`config.mk`:
```
export PLATFORM = asap7
export DESIGN_NAME = piso_bit_serializer
export DESIGN_NICKNAME = d
export VERILOG_FILES = /design/src/rtl/piso_bit_serializer_pkg.sv /design/src/rtl/piso_hold_reg.sv /design/src/rtl/piso_bit_serializer.sv
export SDC_FILE = /design/constraint.sdc
export NUM_CORES = 1
export LEC_CHECK = 0
export BUFFER_PORTS_ARGS = -buffer_cell BUFx2_ASAP7_75t_R
export CAP_MARGIN = 10
export CORE_MARGIN = 1.5
export CORE_UTILIZATION = 60
export CORNER = TC
export DETAILED_ROUTE_END_ITERATION = 6
export GPL_TIMING_DRIVEN = 0
export PLACE_DENSITY = 0.87
export SYNTH_ARGS = -nofsm -noshare
export SYNTH_HDL_FRONTEND = slang
export SYNTH_SLANG_ARGS = --single-unit
```
`constraint.sdc`:
```
# times in ps, capacitances in fF
create_clock -name clk -period 675 [get_ports clk]
set_clock_uncertainty 20 [all_clocks]
set_input_delay 0 -clock clk [delete_from_list [all_inputs] [get_ports clk]]
set_output_delay 0 -clock clk [all_outputs]
set_load 1 [all_outputs]
```
`src/rtl/piso_bit_serializer_pkg.sv`:
```
// Shared types and constants for the PISO bit serializer feeding the 11011 detector.
package piso_bit_serializer_pkg;

  typedef enum logic [0:0] {
    StIdle,
    StShift
  } piso_state_e;

  localparam logic IdleBitDefault = 1'b0;

  // Counter width for a WIDTH-bit word; never narrower than one bit.
  function automatic int unsigned cnt_width(input int unsigned width);
    return (width < 2) ? 1 : $clog2(width);
  endfunction

endpackage

```
`src/rtl/piso_hold_reg.sv`:
```
// One-entry holding register: accepts a word on in_valid && in_ready, releases it on take.
module piso_hold_reg #(
  parameter int unsigned WIDTH = 8
) (
  input  logic             clk,
  input  logic             rst,
  input  logic [WIDTH-1:0] in_data,
  input  logic             in_valid,
  output logic             in_ready,
  input  logic             take,
  output logic [WIDTH-1:0] data,
  output logic             full
);

  logic accept;

  assign in_ready = !full;
  assign accept   = in_valid && in_ready;

  // take needs full=1 and accept needs full=0, so they never coincide.
  always_ff @(posedge clk or posedge rst) begin
    if (rst) begin
      full <= 1'b0;
    end else if (take) begin
      full <= 1'b0;
    end else if (accept) begin
      full <= 1'b1;
    end
  end

  always_ff @(posedge clk) begin
    if (accept) begin
      data <= in_data;
    end
  end

endmodule

```
`src/rtl/piso_bit_serializer.sv`:
```
// Double-buffered parallel-in/serial-out stage; one bit per clk, gapless across held words.
module piso_bit_serializer
  import piso_bit_serializer_pkg::*;
#(
  parameter int unsigned WIDTH     = 8,
  parameter bit          MSB_FIRST = 1'b1,
  parameter logic        IDLE_BIT  = IdleBitDefault
) (
  input  logic             clk,
  input  logic             rst,
  input  logic [WIDTH-1:0] in_data,
  input  logic             in_valid,
  output logic             in_ready,
  output logic             dout,
  output logic             dout_valid,
  output logic             sof,
  output logic             busy,
  output logic             underrun
);

  localparam int unsigned CntW = cnt_width(WIDTH);

  if (WIDTH < 2 || WIDTH > 32) begin : g_bad_width
    $error("piso_bit_serializer: WIDTH must be in 2..32");
  end

  piso_state_e      state_q;
  logic [CntW-1:0]  cnt_q;
  logic [WIDTH-1:0] shift_q;
  logic [WIDTH-1:0] hold_data;
  logic             hold_full;
  logic             last_bit;
  logic             take;

  function automatic logic first_bit(input logic [WIDTH-1:0] word);
    return MSB_FIRST ? word[WIDTH-1] : word[0];
  endfunction

  function automatic logic [WIDTH-1:0] drop_bit(input logic [WIDTH-1:0] word);
    return MSB_FIRST ? {word[WIDTH-2:0], 1'b0} : {1'b0, word[WIDTH-1:1]};
  endfunction

  piso_hold_reg #(
    .WIDTH(WIDTH)
  ) u_hold (
    .clk     (clk),
    .rst     (rst),
    .in_data (in_data),
    .in_valid(in_valid),
    .in_ready(in_ready),
    .take    (take),
    .data    (hold_data),
    .full    (hold_full)
  );

  // cnt_q is the index of the bit currently on dout.
  assign last_bit = (cnt_q == CntW'(WIDTH - 1));
  assign take     = hold_full && ((state_q == StIdle) || last_bit);
  assign busy     = (state_q == StShift) || hold_full;

  always_ff @(posedge clk or posedge rst) begin
    if (rst) begin
      state_q    <= StIdle;
      cnt_q      <= '0;
      shift_q    <= '0;
      dout       <= IDLE_BIT;
      dout_valid <= 1'b0;
      sof        <= 1'b0;
      underrun   <= 1'b0;
    end else begin
      sof      <= 1'b0;
      underrun <= 1'b0;
      if (take) begin
        // shift_q keeps only the bits not yet on dout.
        state_q    <= StShift;
        cnt_q      <= '0;
        shift_q    <= drop_bit(hold_data);
        dout       <= first_bit(hold_data);
        dout_valid <= 1'b1;
        sof        <= 1'b1;
      end else if (state_q == StShift && !last_bit) begin
        cnt_q   <= cnt_q + CntW'(1);
        shift_q <= drop_bit(shift_q);
        dout    <= first_bit(shift_q);
      end else if (state_q == StShift) begin
        state_q    <= StIdle;
        cnt_q      <= '0;
        dout       <= IDLE_BIT;
        dout_valid <= 1'b0;
        underrun   <= 1'b1;
      end
    end
  end

endmodule

```
======== Yosys cells after proc, flatten, opt, wreduce, memory -nomap -nowiden ========
Index checks and enable logic that the tools add are counted.
cells by class
  mux-type cells .......................... 18
  reduce and logical (&&, ||, !) cells .... 12
  bitwise operators ....................... 1
  add/subtract/negate cells ............... 1
  equality and inequality tests ........... 2
operator list
  cell                   number
  $mux W8                2
  $mux W1                13
  $mux W3                3
  $reduce_bool A2 Y1     3
  $add A3 B1 Y3 const B  1
  $eq A3 B3 Y1 const B   1
  $logic_and A1 B1 Y1    3
  $reduce_bool A3 Y1     1
  $logic_not A1 Y1       2
  $logic_or A1 B1 Y1     2
  $ne A2 B2 Y1 const B   1
  $reduce_and A2 Y1      1
  $not A1 Y1             1
word-level totals
  flip-flop bits (word level) ............. 25
  word-level logic and storage cells ...... 43

======== Depth between registers and ports, before layout ========
Gate-level depths: netlist of run 1.
  depth after elaboration ................. 5
  depth in mapped cells ................... 5
  mapped depth without buffers ............ 3

======== By module ========
Synthesis of run 1 repeated with hierarchy kept, for this count alone.
unflattened totals
  cell total of the unflattened synthesis .. 121
  area total of the unflattened synthesis .. 17.015 µm²
by module, submodules not included
  module               times used  sequential area each (µm²)  area an instance (µm²)  cells an instance
  piso_bit_serializer  1           5.686                       11.708                  80
  piso_hold_reg        1           2.712                       5.307                   41

======== Worst setup path after synthesis of run 1 ========
No wires, ideal clock.
  path type ............................... register to register
  start point ............................. register u_hold.full
  end point ............................... register shift_q[7]
  path slack .............................. 452.1 ps
  cell stages (with the launch flop) ...... 6
  required time ........................... 626.7 ps
  arrival ................................. 174.6 ps
  path buffers ............................ 2
  cells stage by stage .................... DFFASRHQNx1 > BUFx3 > BUFx3 > AND2x2 > AO21x1 > OAI21x1
on the way
  word-level cells in the longest chain between the ends .. 2
  elaborated cells on any way between the ends .. 3
ends and longest elaborated chain
  what                                           RTL line                   text
  start, declared                                piso_hold_reg.sv:12        output logic full
  start signal, assigned                         piso_hold_reg.sv:23        full <= 1'b0;
  start signal, assigned                         piso_hold_reg.sv:25        full <= 1'b0;
  start signal, assigned                         piso_hold_reg.sv:27        full <= 1'b1;
  $logic_and A1 B1 Y1 *                          piso_bit_serializer.sv:58  assign take = hold_full && ((state_q == StIdle) || last_bit);
  $mux W8 or $reduce_bool A2 Y1 (tied branches)  -
  end signal, assigned                           piso_bit_serializer.sv:77  shift_q <= drop_bit(hold_data);
  end signal, assigned                           piso_bit_serializer.sv:83  shift_q <= drop_bit(shift_q);
  end, declared                                  piso_bit_serializer.sv:29  logic [WIDTH-1:0] shift_q;
Mark *: on every way between the ends. The rest lies on a longest branch, timed or not.
A chain may end at the register's enable or synchronous reset.

======== Final worst setup path of run 1 ========
  start point ............................. register u_hold.full
  end point ............................... register u_hold.data[4]
on the way
  word-level cells in the longest chain between the ends .. 2
ends and longest elaborated chain
  what                  RTL line             text
  $logic_not A1 Y1      piso_hold_reg.sv:17  assign in_ready = !full;
  $logic_and A1 B1 Y1   piso_hold_reg.sv:18  assign accept = in_valid && in_ready;
  end signal, assigned  piso_hold_reg.sv:33  data <= in_data;
  end, declared         piso_hold_reg.sv:11  output logic [WIDTH-1:0] data,
Every way passes these cells.

==> impl_metrics.py, run 1 <==
metrics = {
    "outcome": {
        "status": "finished, final reports clean",
    },
    "pwr": {
        "p_sw_frac": 0.369,
        "worst_ir_drop_vdd_mv": 5.62,
        "p_comb_frac": 0.538,
        "switchingPower_mw": 0.0844,
        "internal_power_mw": 0.144,
        "p_per_area_nw_per_um2": 10400,
        "seqPwrFrac": 0.375,
        "p_leak_nw": 15.8,
        "power_frac_clock": 0.086,
    },
    "clock_tree": {
        "cts-root-buf": "BUFx2",
        "clk_pin_slew_worst_paths_ps": 41,
        "ctsHtreeMaxLevel": 1,
        "cts_made_buffers": 3,
        "cts.sinks": 24,
        "tritoncts": "done",
        "worstSkewPairLatency_ps": 49,
        "cts_buffer_depth": 2,
    },
    "floorplan": {
        "die_h_um": 8.18,
        "die-area_um2": 66.9,
        "core_um2": 24.9,
        "start_util": 0.646,
        "io_pins": 17,
        "placementRows": 18,
        "die_w_um": 8.18,
    },
    "setup_path": {
        "cp_cell_sequence": "BUFx3, NAND2x2, BUFx2, OA21x2, BUFx2",
        "max_stage_delay_ps": 68,
        "crit_fanout": 10,
        "crit_required_ps": 694,
        "crit_type": "flip-flop to flip-flop",
        "crit_family": "buffers and inverters",
        "endpoint_kind": "flip-flop",
        "crit_top_cell": "BUFx2",
        "startpoint_type": "flip-flop",
        "crit_arrival_ps": 268,
        "cp.buffers_inverters": 3,
        "cpMaxStageDelayCell": "DFFASRHQNx1",
    },
    "synth": {
        "synthFlopType": "DFFASRHQNx1",
        "synth_comb_area_leader": "compound AO/OA/AOI/OAI gates",
        "synth_compound_area_frac": 0.204,
        "yosys.area_share.adder": 0,
        "synth_seq_cells": 24,
        "synth-xor-area-share": 0,
        "synthArstFlopShare": 0.667,
        "synthesis.area_um2": 16.1,
        "ys_types": 21,
        "yosysSeqAreaShare": 0.522,
        "ys_warn_count": 1,
        "postSynthAreaPerCell_um2": 0.153,
        "synthSimpleGateAreaFrac": 0.199,
        "synth_cells": 105,
    },
    "sta": {
        "period_minus_slack_ps": 249,
        "finalSetupViolCount": 0,
        "fmax_ghz": 4.02,
        "whs_ps": 3.94,
        "hold_violations": 0,
        "timing.final.crit_share": 0.368,
        "worst_pin_slew_ps": 69.7,
        "relSlewSlack": 0.782,
        "slew_viol_final": 0,
        "setup_tns_ps": 0,
        "rsz0062_at_grt": "false",
    },
    "detailed_routing": {
        "routed_via_density": 5.65,
        "num_vias": 1204,
        "first_pass_iters": 2,
        "remaining_drc_errors": 0,
        "drtIter0Drc": 16,
        "drt-total-wl_um": 314,
        "ant_nets": 0,
        "routedWlPerCell_um": 1.47,
    },
    "grt": {
        "grt_use_m4": 0.0171,
        "gr-total-overflow": 0,
        "grt_pass1_vias": 1185,
        "busiest_layer": "M3",
        "grt_first_pass_wirelength_um": 536,
        "grtUsagem3": 0.134,
        "use_m2": 0.129,
        "grt_max_degree": 17,
        "globalRouteTotalUtil": 0.0616,
    },
    "final_layout": {
        "final_core_util": 0.882,
        "antenna_cells": 0,
        "drive_above_1_share": 0.480,
        "syn_to_final_growth_pct": 36.7,
        "final_cell_mix": "BUFx2 (57), DFFASRHQNx1 (16), TIEHIx1 (16)",
        "final_nets": 189,
        "final_common_cell": "BUFx2",
        "fillCellCount": 89,
    },
    "flow_run": {
        "maxCapViolations": 0,
    },
    "place": {
        "dpl.hpwl_um": 195,
        "io_buffers": 16,
        "gp_congestion": 0.507,
    },
    "hold_path": {
        "hp-class": "input pin to asynchronous set/reset pin",
    },
}
-- what timing repair did --
item | CTS | global route
endpoints found under the hold margin | 25 | 0
setup buffers | 0 | 0
hold buffers | 37 | 0
resized for setup | 0 | 0
-- kinds of logic after synthesis --
family,Yosys count
other,1
AND/OR/NAND/NOR,32
flip-flops,24
AO/OA/AOI/OAI,31
buffers and inverters,17
-- synthesized netlist by cell type (2+ instances only) --
cell | number | area share
DFFASRHQNx1 | 16 | 0.38
INVx1 | 11 | 0.030
AO21x1 | 10 | 0.054
NAND2x1 | 10 | 0.054
OA21x2 | 9 | 0.057
OAI21x1 | 9 | 0.065
DFFHQNx1 | 8 | 0.14
OR3x1 | 8 | 0.043
AND2x2 | 7 | 0.038
AND3x1 | 3 | 0.016
BUFx6f | 3 | 0.027
BUFx3 | 2 | 0.011
-- worst min-delay path: stages --
cell and delay, ps:
BUFx2 15, BUFx2 17, BUFx2 17, BUFx2 17, INVx1 7, BUFx2 40
-- sequential cells by signal (all words and copies together) (netlist names) --
name         cells
u_hold.data      8
dout             1
sof              1
u_hold.full      1
shift_q          7
cnt_q            3
dout_valid       1
state_q          1
underrun         1
-- metal layers --
layer | up-vias | wire length (um)
M1 | 471 | -
M5 | 0 | 10
M7 | - | 0
M3 | 80 | 166
M4 | 11 | 28
M2 | 642 | 109
M6 | 0 | 0
-- metrics by stage --
stage	power, mW	instance area [um^2]	std cells	setup slack, ps
floorplan	0.183	16.8	120	452
global placement	0.196	19.0	172	449
detailed placement	0.198	19.0	172	447
CTS	0.227	22.0	213	432
global route	0.237	22.0	213	421
finish	0.229	22.0	213	426
-- power groups by stage --
stage | clock [mW] | combinational [mW] | sequential, mW
after floorplan | 0 | 0.0972 | 0.0858
after global placement | 0 | 0.109 | 0.0870
after CTS | 0.0197 | 0.121 | 0.0857
final | 0.0198 | 0.123 | 0.0858
after global routing | 0.0211 | 0.129 | 0.0870
after detailed placement | 0 | 0.111 | 0.0874
-- worst paths after layout --
path	start	to	slack (ps)	cells past startpoint
max	u_hold.full$_DFFE_PP0P_	u_hold.data[4]$_DFFE_PP_	426	5
min	rst	shift_q[6]$_DFFE_PP0P_	4	6
max reg2reg	u_hold.full$_DFFE_PP0P_	u_hold.data[4]$_DFFE_PP_	426	5
min reg2reg	dout_valid$_DFFE_PP0P_	dout_valid$_DFFE_PP0P_	39	1
max in group asynchronous	rst	state_q$_DFFE_PP0P_	604	6
min in group clk	in_valid	u_hold.data[5]$_DFFE_PP_	6	6
-- area by class of cell --
cell class	count	area [um^2]	share of cell area
Multi-Input combinational cell	63	6.49	0.295
Tap cell	36	1.05	0.0477
Tie cell	16	0.700	0.0318
Clock buffer	4	0.335	0.0152
Buffer	6	0.685	0.0311
Inverter	11	0.481	0.0219
Sequential cell	24	8.40	0.382
Timing Repair Buffer	53	3.86	0.176
Note: power is estimated with default switching activity, not from simulation.
==> run 2, diff against run 1 <==
CORE_UTILIZATION = 51   (was 60)
PLACE_DENSITY = 0.79   (was 0.87)
clock period = 222 ps   (was 675 ps; I/O delays follow)
==> run 2 against run 1 <==
  * Clock power rose to 2.8 times the previous value
  * Die area grew 11%
  * Count of clock-buffer cells in the layout did not move
  * Non-clock buffer count rose by 5
  * Maximum frequency grew 13%
  * Worst hold slack gained 0.58 ps
  * Sequential power rose to 3.0 times the previous value
==> impl_metrics.py, run 2 (same netlist as run 1, synthesis figures left out) <==
metrics = {
    "detailed_routing": {
        "ant_nets": 0,
        "first_pass_iters": 3,
        "routedWlPerCell_um": 1.42,
        "drtIter0Drc": 14,
        "routed_via_density": 5.50,
        "num_vias": 1227,
        "drt-total-wl_um": 316,
        "remaining_drc_errors": 0,
    },
    "floorplan": {
        "core_um2": 30.0,
        "start_util": 0.536,
        "die_h_um": 8.62,
        "io_pins": 17,
        "die_w_um": 8.62,
        "die-area_um2": 74.3,
        "placementRows": 20,
    },
    "setup_path": {
        "crit_fanout": 6,
        "rr_startpoint": "cnt_q[0]$_DFFE_PP0P_",
        "startpoint_type": "flip-flop",
        "timing.rr.end": "shift_q[1]$_DFFE_PP0P_",
        "cp-startpoint": "cnt_q[0]$_DFFE_PP0P_",
        "endpoint_kind": "flip-flop",
        "r2r_cells": 5,
        "crit_type": "flip-flop to flip-flop",
        "reg2reg_slack_ps": 2,
        "cp-endpoint": "shift_q[1]$_DFFE_PP0P_",
        "crit_arrival_ps": 235,
        "crit_required_ps": 237,
    },
    "sta": {
        "finalSetupViolCount": 0,
        "setup_tns_ps": 0,
        "worst_pin_slew_ps": 70.4,
        "timing.final.crit_share": 0.993,
        "slew_viol_final": 0,
        "whs_ps": 4.52,
        "relSlewSlack": 0.780,
        "fmax_ghz": 4.54,
        "period_minus_slack_ps": 220,
        "rsz0062_at_grt": "true",
        "hold_violations": 0,
    },
    "place": {
        "gp_congestion": 0.477,
        "io_buffers": 16,
        "dpl.hpwl_um": 191,
        "placed_cells": 176,
    },
    "final_layout": {
        "drive_above_1_share": 0.508,
        "antenna_cells": 0,
        "final_common_cell": "BUFx2",
        "final_nets": 195,
        "largest_register_ffs": 8,
        "syn_to_final_growth_pct": 42.1,
        "reg.largest.list": "u_hold.data x8, shift_q x7, cnt_q x3",
        "final_core_util": 0.762,
        "top_register": "u_hold.data",
        "final_cells": 223,
        "final_cell_mix": "BUFx2 (57), DFFASRHQNx1 (16), TIEHIx1 (16)",
    },
    "clock_tree": {
        "clk_pin_slew_worst_paths_ps": 42,
        "tritoncts": "done",
        "worstSkewPairLatency_ps": 49,
        "cts_buffer_depth": 2,
        "cts.sinks": 24,
        "cts-root-buf": "BUFx2",
        "cts_made_buffers": 3,
        "ctsHtreeMaxLevel": 1,
    },
    "pwr": {
        "seqPwrFrac": 0.365,
        "p_comb_frac": 0.555,
        "p_leak_nw": 16.8,
        "power_frac_clock": 0.080,
        "p_per_area_nw_per_um2": 30600,
        "switchingPower_mw": 0.258,
        "worst_ir_drop_vdd_mv": 15.7,
        "p_sw_frac": 0.368,
        "internal_power_mw": 0.443,
    },
    "flow_run": {
        "maxCapViolations": 0,
    },
    "outcome": {
        "status": "finished, final reports clean",
    },
    "grt": {
        "grt_first_pass_wirelength_um": 498,
        "grt_pass1_vias": 1200,
        "gr-total-overflow": 0,
        "grt_max_degree": 17,
        "globalRouteTotalUtil": 0.0502,
    },
    "hold_path": {
        "hp-class": "input pin to asynchronous set/reset pin",
    },
}
==> run 2: cell types whose count changed in the layout (fill, tap and decap cells not counted) <==
cell,change
BUFx3,+4
AND2x2,-1
INVx2,+2
NAND2x2,+1
INVx1,-2
BUFx4f,-1
BUFx6f,+2
AND2x4,+1
==> run 2: worst min-delay path by stage <==
stage,startpoint,to,slack (ps),cells past startpoint
floorplan,in_data[1],u_hold.data[1]$_DFFE_PP_,-9,1
global placement,in_data[5],u_hold.data[5]$_DFFE_PP_,7,2
detailed placement,in_data[5],u_hold.data[5]$_DFFE_PP_,7,2
CTS,in_data[6],u_hold.data[6]$_DFFE_PP_,0.2,5
global route,in_valid,u_hold.data[7]$_DFFE_PP_,7,5
finish,rst,dout$_DFFE_PP0P_,5,6
==> run 2: metrics by stage <==
| step | cell area [um^2] | setup WS, ps | total power, mW |
|---|---|---|---|
| floorplan | 16.8 | 2.16 | 0.558 |
| global placement | 19.1 | -4.88 | 0.597 |
| detailed placement | 19.1 | -8.22 | 0.603 |
| CTS | 22.4 | -1.21 | 0.684 |
| global route | 22.9 | -4.00 | 0.723 |
| finish | 22.9 | 1.54 | 0.701 |
==> run 2: power groups by stage <==
stage / Clock (mW) / Sequential, mW / Combinational (mW)
6_report: 0.0561 / 0.256 / 0.389
5_1_grt: 0.0583 / 0.260 / 0.405
4_1_cts: 0.0555 / 0.257 / 0.371
3_5_place_dp: 0 / 0.265 / 0.337
3_3_place_gp: 0 / 0.264 / 0.333
2_1_floorplan: 0 / 0.261 / 0.297
==> run 2: layout make-up <==
| type | instances | area (um^2) |
|---|---|---|
| sequential | 24 | 8.40 |
| fill | 147 | 7.16 |
| multi-input combinational | 64 | 6.69 |
| timing repair buffer | 59 | 4.39 |
| tap | 40 | 1.17 |
| buffer | 5 | 0.729 |
| tie | 16 | 0.700 |
| inverter | 11 | 0.510 |
| clock buffer | 4 | 0.292 |
==> run 2: what timing repair did <==
action	CTS	global route
gates resized for setup	2	5
setup buffers	4	1
hold endpoints to repair	25	1
hold buffers	36	1
cloned	0	2
endpoints found under the setup margin	22	15
pin swaps	1	1
==> run 2: worst max-delay path: stages (launching register included) <==
cell and delay (ps):
DFFASRHQNx1 67, BUFx6f 26, NOR3x2 19, BUFx6f 24
OR2x6 21, OA211x2 26
==> run 2: routing by layer <==
layer,routed length (um),global-route usage,vias up
M6,0,0,0
M4,22,0.0134,15
M5,15,0.0218,0
M1,-,-,484
M3,171,0.109,73
M2,107,0.0988,655
M7,0,0,-
==> run 3, diff against run 2 <==
REMOVE_ABC_BUFFERS = 1   (was not set)
==> run 3 against run 2 <==
  * The flow now finishes with violations (negative setup slack)
  * Via count increased by 5.0%
  * Combinational power rose by 2%
  * Die area stayed put
  * Critical path depth decreased by 1
  * Maximum frequency decreased by 2.4%
  * Routed wire length up 8.2%
  * Register-to-register slack worse by 5 ps
  * Sequential share of layout area down 0.67 points
  * Largest power group unchanged
  * Cell count grew 2.2%
==> impl_metrics.py, run 3 (same netlist as run 1, synthesis figures left out) <==
metrics = {
    "final_layout": {
        "final_nets": 200,
        "final_common_cell": "BUFx2",
        "antenna_cells": 0,
        "top_register": "u_hold.data",
        "final_cell_mix": "BUFx2 (55), DFFASRHQNx1 (16), TIEHIx1 (16)",
        "largest_register_ffs": 8,
        "reg.largest.list": "u_hold.data x8, shift_q x7, cnt_q x3",
        "final_cells": 228,
        "fillCellCount": 126,
        "syn_to_final_growth_pct": 44.7,
        "drive_above_1_share": 0.516,
    },
    "detailed_routing": {
        "routed_via_density": 5.65,
        "remaining_drc_errors": 0,
        "m3_length_um": 186,
        "first_pass_iters": 2,
        "drt-m2-wl_um": 110,
        "num_vias": 1288,
        "routedWlPerCell_um": 1.50,
        "m4_length_um": 30,
        "drtIter0Drc": 40,
        "drt-total-wl_um": 342,
        "ant_nets": 0,
    },
    "setup_path": {
        "startpoint_type": "flip-flop",
        "crit_type": "flip-flop to flip-flop",
        "crit_fanout": 7,
        "cpMaxStageDelayCell": "DFFASRHQNx1",
        "crit_family": "flip-flops",
        "timing.rr.end": "dout$_DFFE_PP0P_",
        "rr_startpoint": "cnt_q[2]$_DFFE_PP0P_",
        "cp.buffers_inverters": 1,
        "crit_arrival_ps": 256,
        "crit_required_ps": 252,
        "endpoint_kind": "flip-flop",
        "max_stage_delay_ps": 79,
        "reg2reg_slack_ps": -4,
        "cp_cell_sequence": "NOR3x2, BUFx6f, OA21x2, AO222x2",
        "r2r_cells": 4,
        "cp-startpoint": "cnt_q[2]$_DFFE_PP0P_",
    },
    "clock_tree": {
        "worstSkewPairLatency_ps": 49,
        "cts_buffer_depth": 2,
        "tritoncts": "done",
        "cts-root-buf": "BUFx2",
        "clk_pin_slew_worst_paths_ps": 39,
        "ctsHtreeMaxLevel": 1,
        "cts_made_buffers": 3,
        "cts.sinks": 24,
    },
    "pwr": {
        "p_leak_nw": 17.7,
        "power_mw": 0.727,
        "worst_ir_drop_vdd_mv": 18.6,
        "p_per_area_nw_per_um2": 31200,
    },
    "grt": {
        "gr-total-overflow": 0,
        "grt_max_degree": 17,
        "globalRouteTotalUtil": 0.0557,
        "grt_first_pass_wirelength_um": 550,
        "grt_pass1_vias": 1243,
    },
    "floorplan": {
        "die_w_um": 8.62,
        "die-area_um2": 74.3,
        "start_util": 0.536,
        "core_um2": 30.0,
        "placementRows": 20,
        "die_h_um": 8.62,
        "io_pins": 17,
    },
    "sta": {
        "hold_violations": 0,
        "slew_viol_final": 0,
        "relSlewSlack": 0.767,
        "setup_tns_ps": -9.72,
        "timing.final.crit_share": 1.02,
        "period_minus_slack_ps": 226,
        "finalSetupViolCount": 6,
        "worst_pin_slew_ps": 74.7,
        "rsz0062_at_grt": "true",
        "finalWorstSetupSlack_ps": -3.88,
        "fmax_ghz": 4.43,
    },
    "place": {
        "io_buffers": 16,
        "post-place-ws_ps": -59.6,
        "gp_congestion": 0.486,
        "dpl.hpwl_um": 177,
        "placed_cells": 170,
    },
    "outcome": {
        "violations": "negative setup slack",
        "status": "complete, but fails checks",
    },
    "hold_path": {
        "hold_path_end": "u_hold.data[7]$_DFFE_PP_",
        "hp-class": "input pin to flip-flop",
        "hold_depth": 5,
        "hold_start": "in_valid",
    },
    "flow_run": {
        "maxCapViolations": 0,
    },
}
run 3: per-layer routing:
metal | vias up | part of all wire | GRT usage
M4 | 16 | 0.088 | 0.0145
M5 | 0 | 0.041 | 0.0234
M7 | - | 0 | 0
M1 | 494 | - | -
M3 | 75 | 0.54 | 0.128
M6 | 0 | 0 | 0
M2 | 703 | 0.32 | 0.103
run 3: area by class of cell:
class | count | area, um^2 | area share
multi-input cells | 64 | 6.63 | 0.285
inverters | 11 | 0.496 | 0.0213
repair buffers | 69 | 5.51 | 0.237
tie cells | 16 | 0.700 | 0.0300
flip-flops and latches | 24 | 8.40 | 0.360
clock buffers | 4 | 0.394 | 0.0169
well taps | 40 | 1.17 | 0.0501
run 3: power by group:
| group | internal, mW | leakage, nW | switching, mW |
|---|---|---|---|
| combinational | 0.215 | 12.8 | 0.182 |
| sequential | 0.217 | 4.51 | 0.0452 |
| clock | 0.0291 | 0.443 | 0.0385 |
| total | 0.461 | 17.7 | 0.266 |
run 3: timing repair:
| action | 4_1_cts | 5_1_grt |
|---|---|---|
| resized for setup | 1 | 2 |
| pin swaps | 3 | 8 |
| setup endpoints to repair | 26 | 15 |
| gates cloned | 0 | 1 |
| hold buffers | 37 | 0 |
| setup buffers | 12 | 4 |
| hold endpoints to repair | 25 | 0 |
run 3: worst max path at each step:
stage,to,slack (ps),cells past startpoint
detailed placement,dout$_DFFE_PP0P_,-60,3
finish,dout$_DFFE_PP0P_,-4,4
global route,dout$_DFFE_PP0P_,-7,4
floorplan,dout$_DFFE_PP0P_,-35,3
global placement,dout$_DFFE_PP0P_,-58,3
CTS,shift_q[3]$_DFFE_PP0P_,-4,4
run 3: worst min-delay path, stage by stage:
cell	delay, ps
BUFx2	13
BUFx2	15
BUFx2	23
NAND2x2	17
AO21x1	23
run 3: through the flow:
stage | hold WS, ps | instance area [um^2] | util
detailed placement | 7.53 | 18.4 | 0.613
global placement | 7.36 | 18.4 | 0.613
finish | 3.10 | 23.3 | 0.776
CTS | 3.44 | 22.7 | 0.757
floorplan | -9.16 | 16.1 | -
global route | 4.39 | 23.3 | 0.776
